<file path="src/rtl/regfile_wb_arbiter.sv">
// Register-file writeback arbiter: priority ALU source A, FIFO-buffered long-latency source B,
// starvation guard and busy scoreboard. Define WB_BYPASS_EN to let B skip an empty FIFO.
module regfile_wb_arbiter #(
    parameter int DEPTH    = 4,
    parameter int MAX_WAIT = 8
) (
    input  logic                       clk,
    input  logic                       rst,
    input  logic                       a_valid,
    input  logic [4:0]                 a_addr,
    input  logic [31:0]                a_data,
    output logic                       a_stall,
    input  logic                       b_valid,
    output logic                       b_ready,
    input  logic [4:0]                 b_addr,
    input  logic [31:0]                b_data,
    input  logic                       issue_set,
    input  logic [4:0]                 issue_addr,
    output logic [31:0]                busy,
    output logic                       wr_en,
    output logic [4:0]                 wr_addr,
    output logic [31:0]                wr_data,
    output logic [$clog2(DEPTH):0]     fifo_count,
    output logic                       err_drop
);
    localparam int AW = $clog2(DEPTH);
    localparam int CW = AW + 1;
    localparam int WW = $clog2(MAX_WAIT + 1);

    logic [4:0]    fifo_addr [DEPTH];
    logic [31:0]   fifo_data [DEPTH];
    logic [AW-1:0] rd_ptr, wr_ptr;
    logic [WW-1:0] wait_cnt, wait_next;
    logic [CW-1:0] count_next;
    logic          fifo_empty, bypass, push, pop, sel, sel_b;
    logic [4:0]    sel_addr;
    logic [31:0]   sel_data;
    logic [31:0]   set_mask, clr_mask;

    assign fifo_empty = (fifo_count == '0);

`ifdef WB_BYPASS_EN
    assign bypass = fifo_empty & ~a_valid & ~a_stall & b_valid & b_ready;
`else
    assign bypass = 1'b0;
`endif

    assign push = b_valid & b_ready & ~bypass;

    always_comb begin
        pop      = 1'b0;
        sel      = 1'b0;
        sel_b    = 1'b0;
        sel_addr = fifo_addr[rd_ptr];
        sel_data = fifo_data[rd_ptr];
        if (a_stall) begin
            // A is held off this cycle; any a_valid now is a dropped request
            pop   = ~fifo_empty;
            sel   = ~fifo_empty;
            sel_b = ~fifo_empty;
        end else if (a_valid) begin
            sel      = 1'b1;
            sel_addr = a_addr;
            sel_data = a_data;
        end else if (!fifo_empty) begin
            pop   = 1'b1;
            sel   = 1'b1;
            sel_b = 1'b1;
        end else if (bypass) begin
            sel      = 1'b1;
            sel_b    = 1'b1;
            sel_addr = b_addr;
            sel_data = b_data;
        end
    end

    assign count_next = fifo_count + CW'(push) - CW'(pop);

    always_comb begin
        wait_next = wait_cnt;
        if (fifo_empty || pop)
            wait_next = '0;
        else if (wait_cnt < WW'(MAX_WAIT))
            wait_next = wait_cnt + WW'(1);
    end

    assign set_mask = issue_set ? (32'd1 << issue_addr) : 32'd0;
    assign clr_mask = sel_b     ? (32'd1 << sel_addr)   : 32'd0;

    always_ff @(posedge clk) begin
        if (rst) begin
            rd_ptr     <= '0;
            wr_ptr     <= '0;
            fifo_count <= '0;
            wait_cnt   <= '0;
            a_stall    <= 1'b0;
            b_ready    <= 1'b1;
            busy       <= '0;
            wr_en      <= 1'b0;
            wr_addr    <= '0;
            wr_data    <= '0;
            err_drop   <= 1'b0;
        end else begin
            if (push) wr_ptr <= wr_ptr + AW'(1);
            if (pop)  rd_ptr <= rd_ptr + AW'(1);
            fifo_count <= count_next;
            b_ready    <= (count_next < CW'(DEPTH));
            wait_cnt   <= wait_next;
            a_stall    <= (wait_next == WW'(MAX_WAIT));
            err_drop   <= a_stall & a_valid;
            // set beats clear on the same bit; r0 is never tracked
            busy       <= ((busy & ~clr_mask) | set_mask) & ~32'd1;
            wr_en      <= sel & (sel_addr != 5'd0);
            if (sel) begin
                wr_addr <= sel_addr;
                wr_data <= sel_data;
            end
        end
    end

    always_ff @(posedge clk) begin
        if (push) begin
            fifo_addr[wr_ptr] <= b_addr;
            fifo_data[wr_ptr] <= b_data;
        end
    end
endmodule

</file>
<file path="config.mk">
export PLATFORM = ihp-sg13g2
export DESIGN_NAME = regfile_wb_arbiter
export DESIGN_NICKNAME = d
export VERILOG_FILES = /design/src/rtl/regfile_wb_arbiter.sv
export SDC_FILE = /design/constraint.sdc
export NUM_CORES = 1
export LEC_CHECK = 0
export BUFFER_PORTS_ARGS = -buffer_cell sg13g2_buf_2
export CAP_MARGIN = 10
export CORE_ASPECT_RATIO = 1.2
export CORE_MARGIN = 24
export CORE_UTILIZATION = 52
export DETAILED_ROUTE_END_ITERATION = 10
export HOLD_SLACK_MARGIN = 0.1
export PLACE_DENSITY = 0.88
export SETUP_SLACK_MARGIN = 0.2
export SYNTH_ARGS = -nofsm -noshare
export SYNTH_HDL_FRONTEND = slang
export SYNTH_SLANG_ARGS = --single-unit
</file>
<file path="constraint.sdc">
create_clock -name clk -period 1.2 [get_ports clk]
set_clock_uncertainty 0.15 [all_clocks]
set_input_delay 0.06 -clock clk [delete_from_list [all_inputs] [get_ports clk]]
set_output_delay 0.06 -clock clk [all_outputs]
set_load 0.05 [all_outputs]
</file>
==> flow_summary.yaml, run 1 <==
worst_setup_path:
  start_kind: "flip-flop"
  crit_top_cell: "o21ai_1"
  crit_path_max_fanout: 8
  reg2reg_to: "busy[26]"
  slowest_stage: "dfrbpq_2"
  reg2reg_slack_ps: -380
  crit_chain: "buf_8 -> mux2_2 -> nor3_2 -> buf_1 -> o21ai_1 -> buf_4 -> nor4_2 -> o21ai_1"
  crit_required_ps: 1200
  crit_arrival_ps: 1580
  slowest_delay_ps: 220
  endpoint_kind: "flip-flop"
  critPathKind: "flip-flop to flip-flop"
  reg2reg_depth: 8
grt:
  grt_remaining_overflow: 0
  antenna_found_initial: 0
  grt_max_degree: 9
  grtUsageTotal_pct: 10.5
  grt_pass1_wl_um: 72300
  grt_pass1_vias: 9274
placed_design:
  place_area_mm2: 0.0244
  place_ws_ps: -278
  dp_cells: 1330
  port-buffer-count: 158
  place_congestion: 0.575
  hpwl_um: 32000
hold_path:
  hold_depth: 5
  hold_end: "busy[1]"
  hp-start: "rst"
  hp-class: "input port to flip-flop"
logic_synthesis:
  synth_comb_area_leader: "multiplexers"
  synth_seq_cells: 233
  synthSimpleGateAreaFrac_pct: 13.4
  yosys_warnings: 1
  synth_area_leaders: "dfrbpq_1 (56%), mux2_1 (16%), mux4_1 (6.2%), nor2_1 (3.1%), nor4_2 (2.1%)"
  syn_inst: 871
  syn_area_per_cell_um2: 23.3
  synth_mux_area_share_pct: 22.7
  syn_area_mm2: 0.0203
  ys_types: 39
  synthXorXnorAreaFrac_pct: 0.572
  synth_area_leader_cell: "dfrbpq_1"
  yosys.area.top_type_share_pct: 56.2
  synth-compound-area-share_pct: 2.24
  synth_seq_area_share_pct: 56.2
power:
  finalPower_mw: 25.8
  irDropWorstVdd_uv: 12000
  sw_frac_of_total_pct: 20.4
  p_per_area_mw_per_mm2: 858
  leakagePower_nw: 844
  p_int_mw: 20.5
  pwr-share-comb_pct: 20.5
  p_switching_mw: 5.27
  clockPowerShare_pct: 26.8
  pwr-share-seq_pct: 52.8
run_status:
  failed_checks: "setup timing"
  outcome: "complete, but fails checks"
finish:
  fillerInstances: 1210
  post-route-util_pct: 78.9
  num_antenna_cells: 0
  final_cell_count_no_fill: 1527
  drive_above_1_share_pct: 28.9
  finalNetCount: 1609
  design_area_mm2: 0.0301
  area_growth_pct: 48.1
floorplan:
  core_area_mm2: 0.0381
  io_pins: 160
  taps: 0
  die_w_um: 228
  dieArea_mm2: 0.0604
  rows: 56
  die_h_um: 264
  start_util_pct: 53.3
timing:
  setup_tns_ps: -14530
  drv_fanout: 0
  post-route-period-util_pct: 132
  clock.fmax_ghz: 0.633
  rsz0062_at_grt: "true"
  maxSlewHeadroom_pct: 87.8
  whs_ps: 53.1
  worst_pin_slew_ps: 306
  setup_viol_count_final: 86
  final-hold-violation-count: 0
  slew_violations: 0
  fin_ws_ps: -380
  min_period_ps: 1580
cts:
  cts-root-buf: "buf_8"
  clk_pin_slew_worst_paths_ps: 30
  cts_max_level: 3
  cts_tree: "done"
  cts-buffers-inserted: 39
  clockBufferDepth: 3
  cts_sinks: 233
  worstSkewPairLatency_ps: 290
drt:
  wirelength_um: 52000
  drcViolationCount: 0
  ant_nets: 0
  first_iter_violations: 638
  wl_per_cell_um: 34.1
  firstDrtPassIters: 7
  viasPerCell: 5.94
  vias: 9078
job:
  max_cap_viol_count: 0
-- critical path: cells and delay by family (launching register included) --
kind	cells	cell delay [ps]
DFF	1	220
buffers and inverters	3	370
AOI/OAI and AO/OA	2	250
muxes	1	180
and+or+nand+nor	2	260
-- worst max-delay path by stage --
stage / end / slack [ps] / cells after the start
2_1_floorplan: busy[16] / -100 / 8
3_3_place_gp: busy[9] / -190 / 7
3_5_place_dp: busy[4] / -280 / 7
4_1_cts: busy[25] / -210 / 7
5_1_grt: busy[26] / -460 / 8
6_report: busy[26] / -380 / 8
-- state kept, by name, indices dropped and copies added, names as in the netlist, 2 cells and up, named ones only --
| name | count |
|---|---|
| busy | 31 |
| fifo_addr | 20 |
| fifo_count | 3 |
| fifo_data | 128 |
| rd_ptr | 2 |
| wait_cnt | 4 |
| wr_addr | 5 |
| wr_data | 32 |
| wr_ptr | 2 |
-- what timing repair did --
item,in CTS,in global routing
hold endpoints to repair,227,20
hold buffers,80,3
endpoints found under the setup margin,233,235
setup buffers,34,38
resized for setup,148,73
pin swaps,23,30
-- power by group through the flow --
| stage | Sequential [mW] | Clock, mW | Combinational [mW] |
|---|---|---|---|
| detailed placement | 13.6 | 0 | 3.99 |
| CTS | 13.5 | 6.87 | 4.72 |
| global route | 13.7 | 7.20 | 5.57 |
| floorplan | 13.6 | 0 | 3.06 |
| global placement | 13.5 | 0 | 3.87 |
| finish | 13.6 | 6.90 | 5.28 |
-- layer usage --
| layer | vias up | wire (um) | global-route usage (%) |
|---|---|---|---|
| Metal5 | - | 34 | 0 |
| Metal3 | 377 | 19200 | 14.2 |
| Metal2 | 4272 | 29500 | 29.0 |
| Metal4 | 9 | 3280 | 0.626 |
| Metal1 | 4420 | - | - |
-- cells by family after synthesis --
logic type | Yosys count
multiplexers | 218
other | 2
XOR/XNOR | 8
AO/OA/AOI/OAI | 48
AND/OR/NAND/NOR | 288
flip-flops | 233
buffers and inverters | 74
-- cell usage after synthesis --
| cell type | n |
|---|---|
| nor4_2 | 20 |
| buf_1 | 16 |
| nand3b_1 | 3 |
| a221oi_1 | 2 |
| mux2_1 | 184 |
| inv_2 | 1 |
| mux2_2 | 1 |
| inv_1 | 4 |
| nor3_1 | 44 |
| a21o_1 | 2 |
| dfrbpq_1 | 233 |
| or3_1 | 3 |
| and2_1 | 4 |
| nor2b_1 | 3 |
| tiehi | 1 |
| nand2_1 | 46 |
| and4_1 | 1 |
| buf_8 | 9 |
| nand4_1 | 5 |
| buf_2 | 25 |
| nand2b_1 | 40 |
| o21ai_1 | 36 |
| nand2b_2 | 1 |
| nor2_2 | 1 |
| mux4_1 | 33 |
| nor2b_2 | 1 |
| a21oi_1 | 7 |
| tielo | 1 |
| nor4_1 | 12 |
| nor2_1 | 87 |
| a22oi_1 | 1 |
| and3_1 | 4 |
| xnor2_1 | 6 |
| buf_16 | 3 |
| nand3_1 | 10 |
| xor2_1 | 2 |
| nor3_2 | 1 |
| or3_2 | 2 |
| buf_4 | 16 |
-- final cells by class --
type,count,area (um2),area share [%]
Sequential cell,233,11400,38.0
Multi-Input combinational cell,562,8320,27.7
Timing Repair Buffer,450,6860,22.8
Clock buffer,42,1710,5.69
Tie cell,234,1700,5.65
Inverter,5,29.0,0.0966
Clock inverter,1,5.44,0.0181
-- placed cells by master (no fill, tap or decap), drive strengths merged --
cell type / n
buf: 410
tiehi: 233
dfrbpq: 233
mux2: 185
nor2: 88
dlygate4sd3: 82
nand2: 46
nor3: 45
nand2b: 41
o21ai: 36
mux4: 33
nor4: 32
nand3: 10
a21oi: 7
xnor2: 6
inv: 6
nand4: 5
or3: 5
nor2b: 4
and3: 4
and2: 4
nand3b: 3
a21o: 2
xor2: 2
a221oi: 2
and4: 1
a22oi: 1
tielo: 1
(Power assumes the default switching activity.)
==> inputs of run 2 (changes only) <==
--- a/config.mk
+++ b/config.mk
@@ -14,6 +14,7 @@
 export HOLD_SLACK_MARGIN = 0.1
 export PLACE_DENSITY = 0.88
 export SETUP_SLACK_MARGIN = 0.2
+export SKIP_CTS_REPAIR_TIMING = 1
 export SYNTH_ARGS = -nofsm -noshare
 export SYNTH_HDL_FRONTEND = slang
 export SYNTH_SLANG_ARGS = --single-unit
==> flow_summary.yaml, run 2 (same netlist as run 1, synthesis figures left out) <==
run_status:
  outcome: "complete, but fails checks"
  failed_checks: "hold timing, setup timing"
floorplan:
  dieArea_mm2: 0.0604
  io_pins: 160
  start_util_pct: 53.3
  taps: 0
  die_w_um: 228
  die_h_um: 264
  core_area_mm2: 0.0381
  rows: 56
timing:
  final-hold-violation-count: 1
  clock.fmax_ghz: 0.692
  maxSlewHeadroom_pct: 87.0
  slew_violations: 0
  setup_viol_count_final: 138
  fin_ws_ps: -244
  worst_pin_slew_ps: 326
  drv_fanout: 0
  whs_ps: -143
  post-route-period-util_pct: 120
  min_period_ps: 1440
  rsz0062_at_grt: "true"
finish:
  num_antenna_cells: 0
  final_common_cell: "tiehi"
  drive_above_1_share_pct: 26.9
  mostFrequentLayoutCells: "tiehi (233), dfrbpq_1 (226), mux2_1 (184)"
  largest_reg_flops: 128
  biggestRegsByFlops: "fifo_data (128), wr_data (32), busy (31)"
  area_growth_pct: 44.6
  post-route-util_pct: 77.0
  finalNetCount: 1589
  largest_register: "fifo_data"
power:
  sw_frac_of_total_pct: 20.3
  pwr-share-comb_pct: 19.5
  p_switching_mw: 5.18
  p_int_mw: 20.3
  pwr-share-seq_pct: 53.4
  p_per_area_mw_per_mm2: 868
  clockPowerShare_pct: 27.1
  irDropWorstVdd_uv: 14600
  finalPower_mw: 25.5
  leakagePower_nw: 862
worst_setup_path:
  slowest_stage: "mux4_1"
  crit_end: "busy[23]"
  critPathBufInv: 3
  start_kind: "flip-flop"
  path_delay_family: "buffers and inverters"
  crit_path_max_fanout: 8
  reg2reg_to: "busy[23]"
  crit_chain: "buf_2 -> mux4_1 -> buf_2 -> nand4_1 -> buf_8 -> nor4_2 -> o21ai_1"
  worst-path-stages: 7
  slowest_delay_ps: 240
  reg2reg_depth: 7
  crit_required_ps: 1210
  reg2reg_slack_ps: -240
  critPathKind: "flip-flop to flip-flop"
  crit_top_cell: "buf_2"
  crit_arrival_ps: 1460
  endpoint_kind: "flip-flop"
placed_design:
  place_congestion: 0.575
  port-buffer-count: 158
  hpwl_um: 32000
drt:
  wl_metal2_um: 27700
  wirelength_um: 49700
  drcViolationCount: 0
  wl_per_cell_um: 33.0
  firstDrtPassIters: 5
  viasPerCell: 5.94
  vias: 8955
  wl_metal3_um: 19000
  first_iter_violations: 594
  wl_metal4_um: 3090
  ant_nets: 0
cts:
  cts-buffers-inserted: 39
  clk_pin_slew_worst_paths_ps: 30
  cts_sinks: 233
  worstSkewPairLatency_ps: 290
  cts_max_level: 3
  cts_tree: "done"
  clockBufferDepth: 3
  cts-root-buf: "buf_8"
grt:
  grt_remaining_overflow: 0
  grtUsageTotal_pct: 8.87
  grt_pass1_vias: 8443
  grt_pass1_wl_um: 61400
  grt_max_degree: 9
  antenna_found_initial: 0
hold_path:
  hp-class: "input port to flip-flop"
job:
  max_cap_viol_count: 0
[run 2: area by class of cell]
type	instances	area (um2)
flip-flops and latches	233	11400
multi-input cells	562	8230
fillers	1301	8750
inverters	5	29.0
repair buffers	430	6250
clock buffers	42	1710
tie cells	234	1700
clock inverters	1	5.44
[run 2: how the worst min path moves through the flow]
stage / cells past startpoint / end / startpoint
final: 4 / err_drop / a_valid
after global routing: 4 / err_drop / a_valid
after CTS: 3 / wr_data[4] / a_data[4]
after detailed placement: 3 / wr_data[26] / a_data[26]
after global placement: 3 / wr_data[27] / a_data[27]
after floorplan: 2 / err_drop / a_valid
[run 2: stage by stage]
stage | cells | cell area, um2 | setup WS [ps] | setup TNS [ps]
floorplan | 1103 | 22900 | -96.8 | -2420
detailed placement | 1330 | 24400 | -278 | -16730
finish | 1507 | 29400 | -244 | -13310
CTS | 1373 | 26100 | -322 | -19410
global placement | 1330 | 24400 | -186 | -12100
global route | 1507 | 29400 | -316 | -20530
[run 2: power by group through the flow]
stage / registers, mW / clock network (mW) / logic (mW)
floorplan: 13.6 / 0 / 3.06
global placement: 13.5 / 0 / 3.87
detailed placement: 13.6 / 0 / 3.99
CTS: 13.5 / 6.87 / 4.04
global route: 13.7 / 7.21 / 5.24
finish: 13.6 / 6.91 / 4.96
[run 2: worst register-to-register path, stage delays in order (launching register included)]
cell	delay (ps)
dfrbpq_2	230
buf_2	100
mux4_1	240
buf_2	110
nand4_1	150
buf_8	140
nor4_2	110
o21ai_1	100
[run 2: layer usage]
layer / share of wire (%) / global-route usage, %
Metal2: 56 / 23.0
Metal3: 38 / 13.1
Metal4: 6.2 / 0.480
Metal5: 0 / 0
==> inputs of run 3 (changes only) <==
--- a/config.mk
+++ b/config.mk
@@ -13,7 +13,7 @@
 export DETAILED_ROUTE_END_ITERATION = 10
 export HOLD_SLACK_MARGIN = 0.1
 export PLACE_DENSITY = 0.88
-export SETUP_SLACK_MARGIN = 0.2
+export SETUP_SLACK_MARGIN = 0.1
 export SKIP_CTS_REPAIR_TIMING = 1
 export SYNTH_ARGS = -nofsm -noshare
 export SYNTH_HDL_FRONTEND = slang
==> flow_summary.yaml, run 3 (same netlist as run 1, synthesis figures left out) <==
grt:
  antenna_found_initial: 0
  grt_max_degree: 9
  grt_pass1_wl_um: 61000
  grtUsageTotal_pct: 8.80
  grt_remaining_overflow: 0
  grt_pass1_vias: 8220
drt:
  wl_per_cell_um: 30.9
  first_iter_violations: 527
  vias: 8686
  wirelength_um: 46500
  drcViolationCount: 0
  firstDrtPassIters: 4
  ant_nets: 0
  viasPerCell: 5.77
worst_setup_path:
  path_delay_family: "simple AND/OR/NAND/NOR gates"
  slowest_delay_ps: 190
  critPathKind: "flip-flop to flip-flop"
  crit_required_ps: 1200
  start_kind: "flip-flop"
  slowest_stage: "dfrbpq_2"
  crit_top_cell: "buf_8"
  critPathBufInv: 3
  reg2reg_depth: 8
  crit_path_max_fanout: 8
  crit_arrival_ps: 1490
  endpoint_kind: "flip-flop"
  crit_chain: "buf_8 -> mux2_1 -> nand3_1 -> buf_1 -> a21o_1 -> buf_8 -> nor4_2 -> o21ai_1"
  worst-path-stages: 8
timing:
  worst_pin_slew_ps: 302
  min_period_ps: 1490
  setup_viol_count_final: 72
  fin_ws_ps: -293
  post-route-period-util_pct: 124
  maxSlewHeadroom_pct: 88.0
  whs_ps: -27.8
  clock.fmax_ghz: 0.670
  rsz0062_at_grt: "true"
  final-hold-violation-count: 1
  drv_fanout: 0
  slew_violations: 0
power:
  pwr-share-comb_pct: 18.8
  sw_frac_of_total_pct: 19.9
  p_int_mw: 20.2
  p_switching_mw: 5.01
  clockPowerShare_pct: 27.3
  irDropWorstVdd_uv: 13800
  p_per_area_mw_per_mm2: 864
  leakagePower_nw: 862
  pwr-share-seq_pct: 53.9
hold_path:
  hold_depth: 5
  hp-class: "input port to flip-flop"
finish:
  largest_register: "fifo_data"
  num_antenna_cells: 0
  fillerInstances: 1357
  biggestRegsByFlops: "fifo_data (128), wr_data (32), busy (31)"
  largest_reg_flops: 128
  finalNetCount: 1588
  final_common_cell: "tiehi"
  mostFrequentLayoutCells: "tiehi (233), dfrbpq_1 (225), mux2_1 (184)"
  design_area_mm2: 0.0292
  area_growth_pct: 43.7
  drive_above_1_share_pct: 26.0
cts:
  worstSkewPairLatency_ps: 290
  clk_pin_slew_worst_paths_ps: 30
  cts-buffers-inserted: 39
  clockBufferDepth: 3
  cts_tree: "done"
  cts-root-buf: "buf_8"
  cts_max_level: 3
  cts_sinks: 233
floorplan:
  die_w_um: 228
  start_util_pct: 53.3
  core_area_mm2: 0.0381
  dieArea_mm2: 0.0604
  die_h_um: 264
  rows: 56
  io_pins: 160
  taps: 0
placed_design:
  place_congestion: 0.566
  place_area_mm2: 0.0245
  port-buffer-count: 158
  hpwl_um: 31800
run_status:
  failed_checks: "hold timing, setup timing"
  outcome: "complete, but fails checks"
job:
  max_cap_viol_count: 0
[run 3: changes by cell type in the layout (fill, tap and decap cells not counted), moves of 2 or more]
cell,previous run,this run
nor2_2,23,18
buf_2,172,174
buf_8,56,53
buf_4,20,18
nor2_1,65,70
buf_16,64,61
buf_1,80,84
[run 3: layout make-up]
type	count	area, um2	share of cell area (%)
sequential	233	11400	39.2
multi-input combinational	562	8210	28.2
timing repair buffer	429	6080	20.9
clock inverter	1	5.44	0.0187
tie	234	1700	5.82
inverter	5	29.0	0.0996
clock buffer	42	1710	5.86
[run 3: routing by layer]
layer	part of all wire (%)	up-vias	routed length [um]	track usage, %
Metal5	0	-	0	0
Metal4	4.0	0	1860	0.116
Metal3	39	270	18400	13.2
Metal2	57	4041	26300	22.9
Metal1	-	4375	-	-
[run 3: path summary, 6_finish.rpt]
check                    from     endpoint  slack, ps
setup / recovery    flip-flop     busy[30]       -290
setup reg to reg    flip-flop     busy[30]       -290
hold / removal        b_valid    wr_ptr[1]        -30
hold reg to reg   wait_cnt[3]  wait_cnt[3]        150
[run 3: tightest hold or removal path, cell delays in order]
cell     delay [ps]
buf_2            60
and2_2           90
nand2_2          50
xnor2_1          70
nor2_1           30
[run 3: power groups by stage]
stage / clock, mW / combinational (mW) / sequential (mW)
after floorplan: 0 / 3.00 / 13.6
after global placement: 0 / 3.86 / 13.5
after detailed placement: 0 / 3.98 / 13.6
after CTS: 6.87 / 4.04 / 13.6
after global routing: 7.17 / 5.04 / 13.7
final: 6.88 / 4.75 / 13.6
[run 3: stage by stage]
step	utilization [%]	std cells	setup TNS (ps)	power, mW	setup WS, ps
floorplan	-	1103	-2390	16.6	-96.8
global placement	64.3	1337	-6650	17.4	-156
detailed placement	64.3	1338	-8640	17.6	-205
CTS	68.8	1381	-10150	24.5	-220
global route	76.5	1506	-14640	25.9	-350
finish	76.5	1506	-10110	25.2	-293
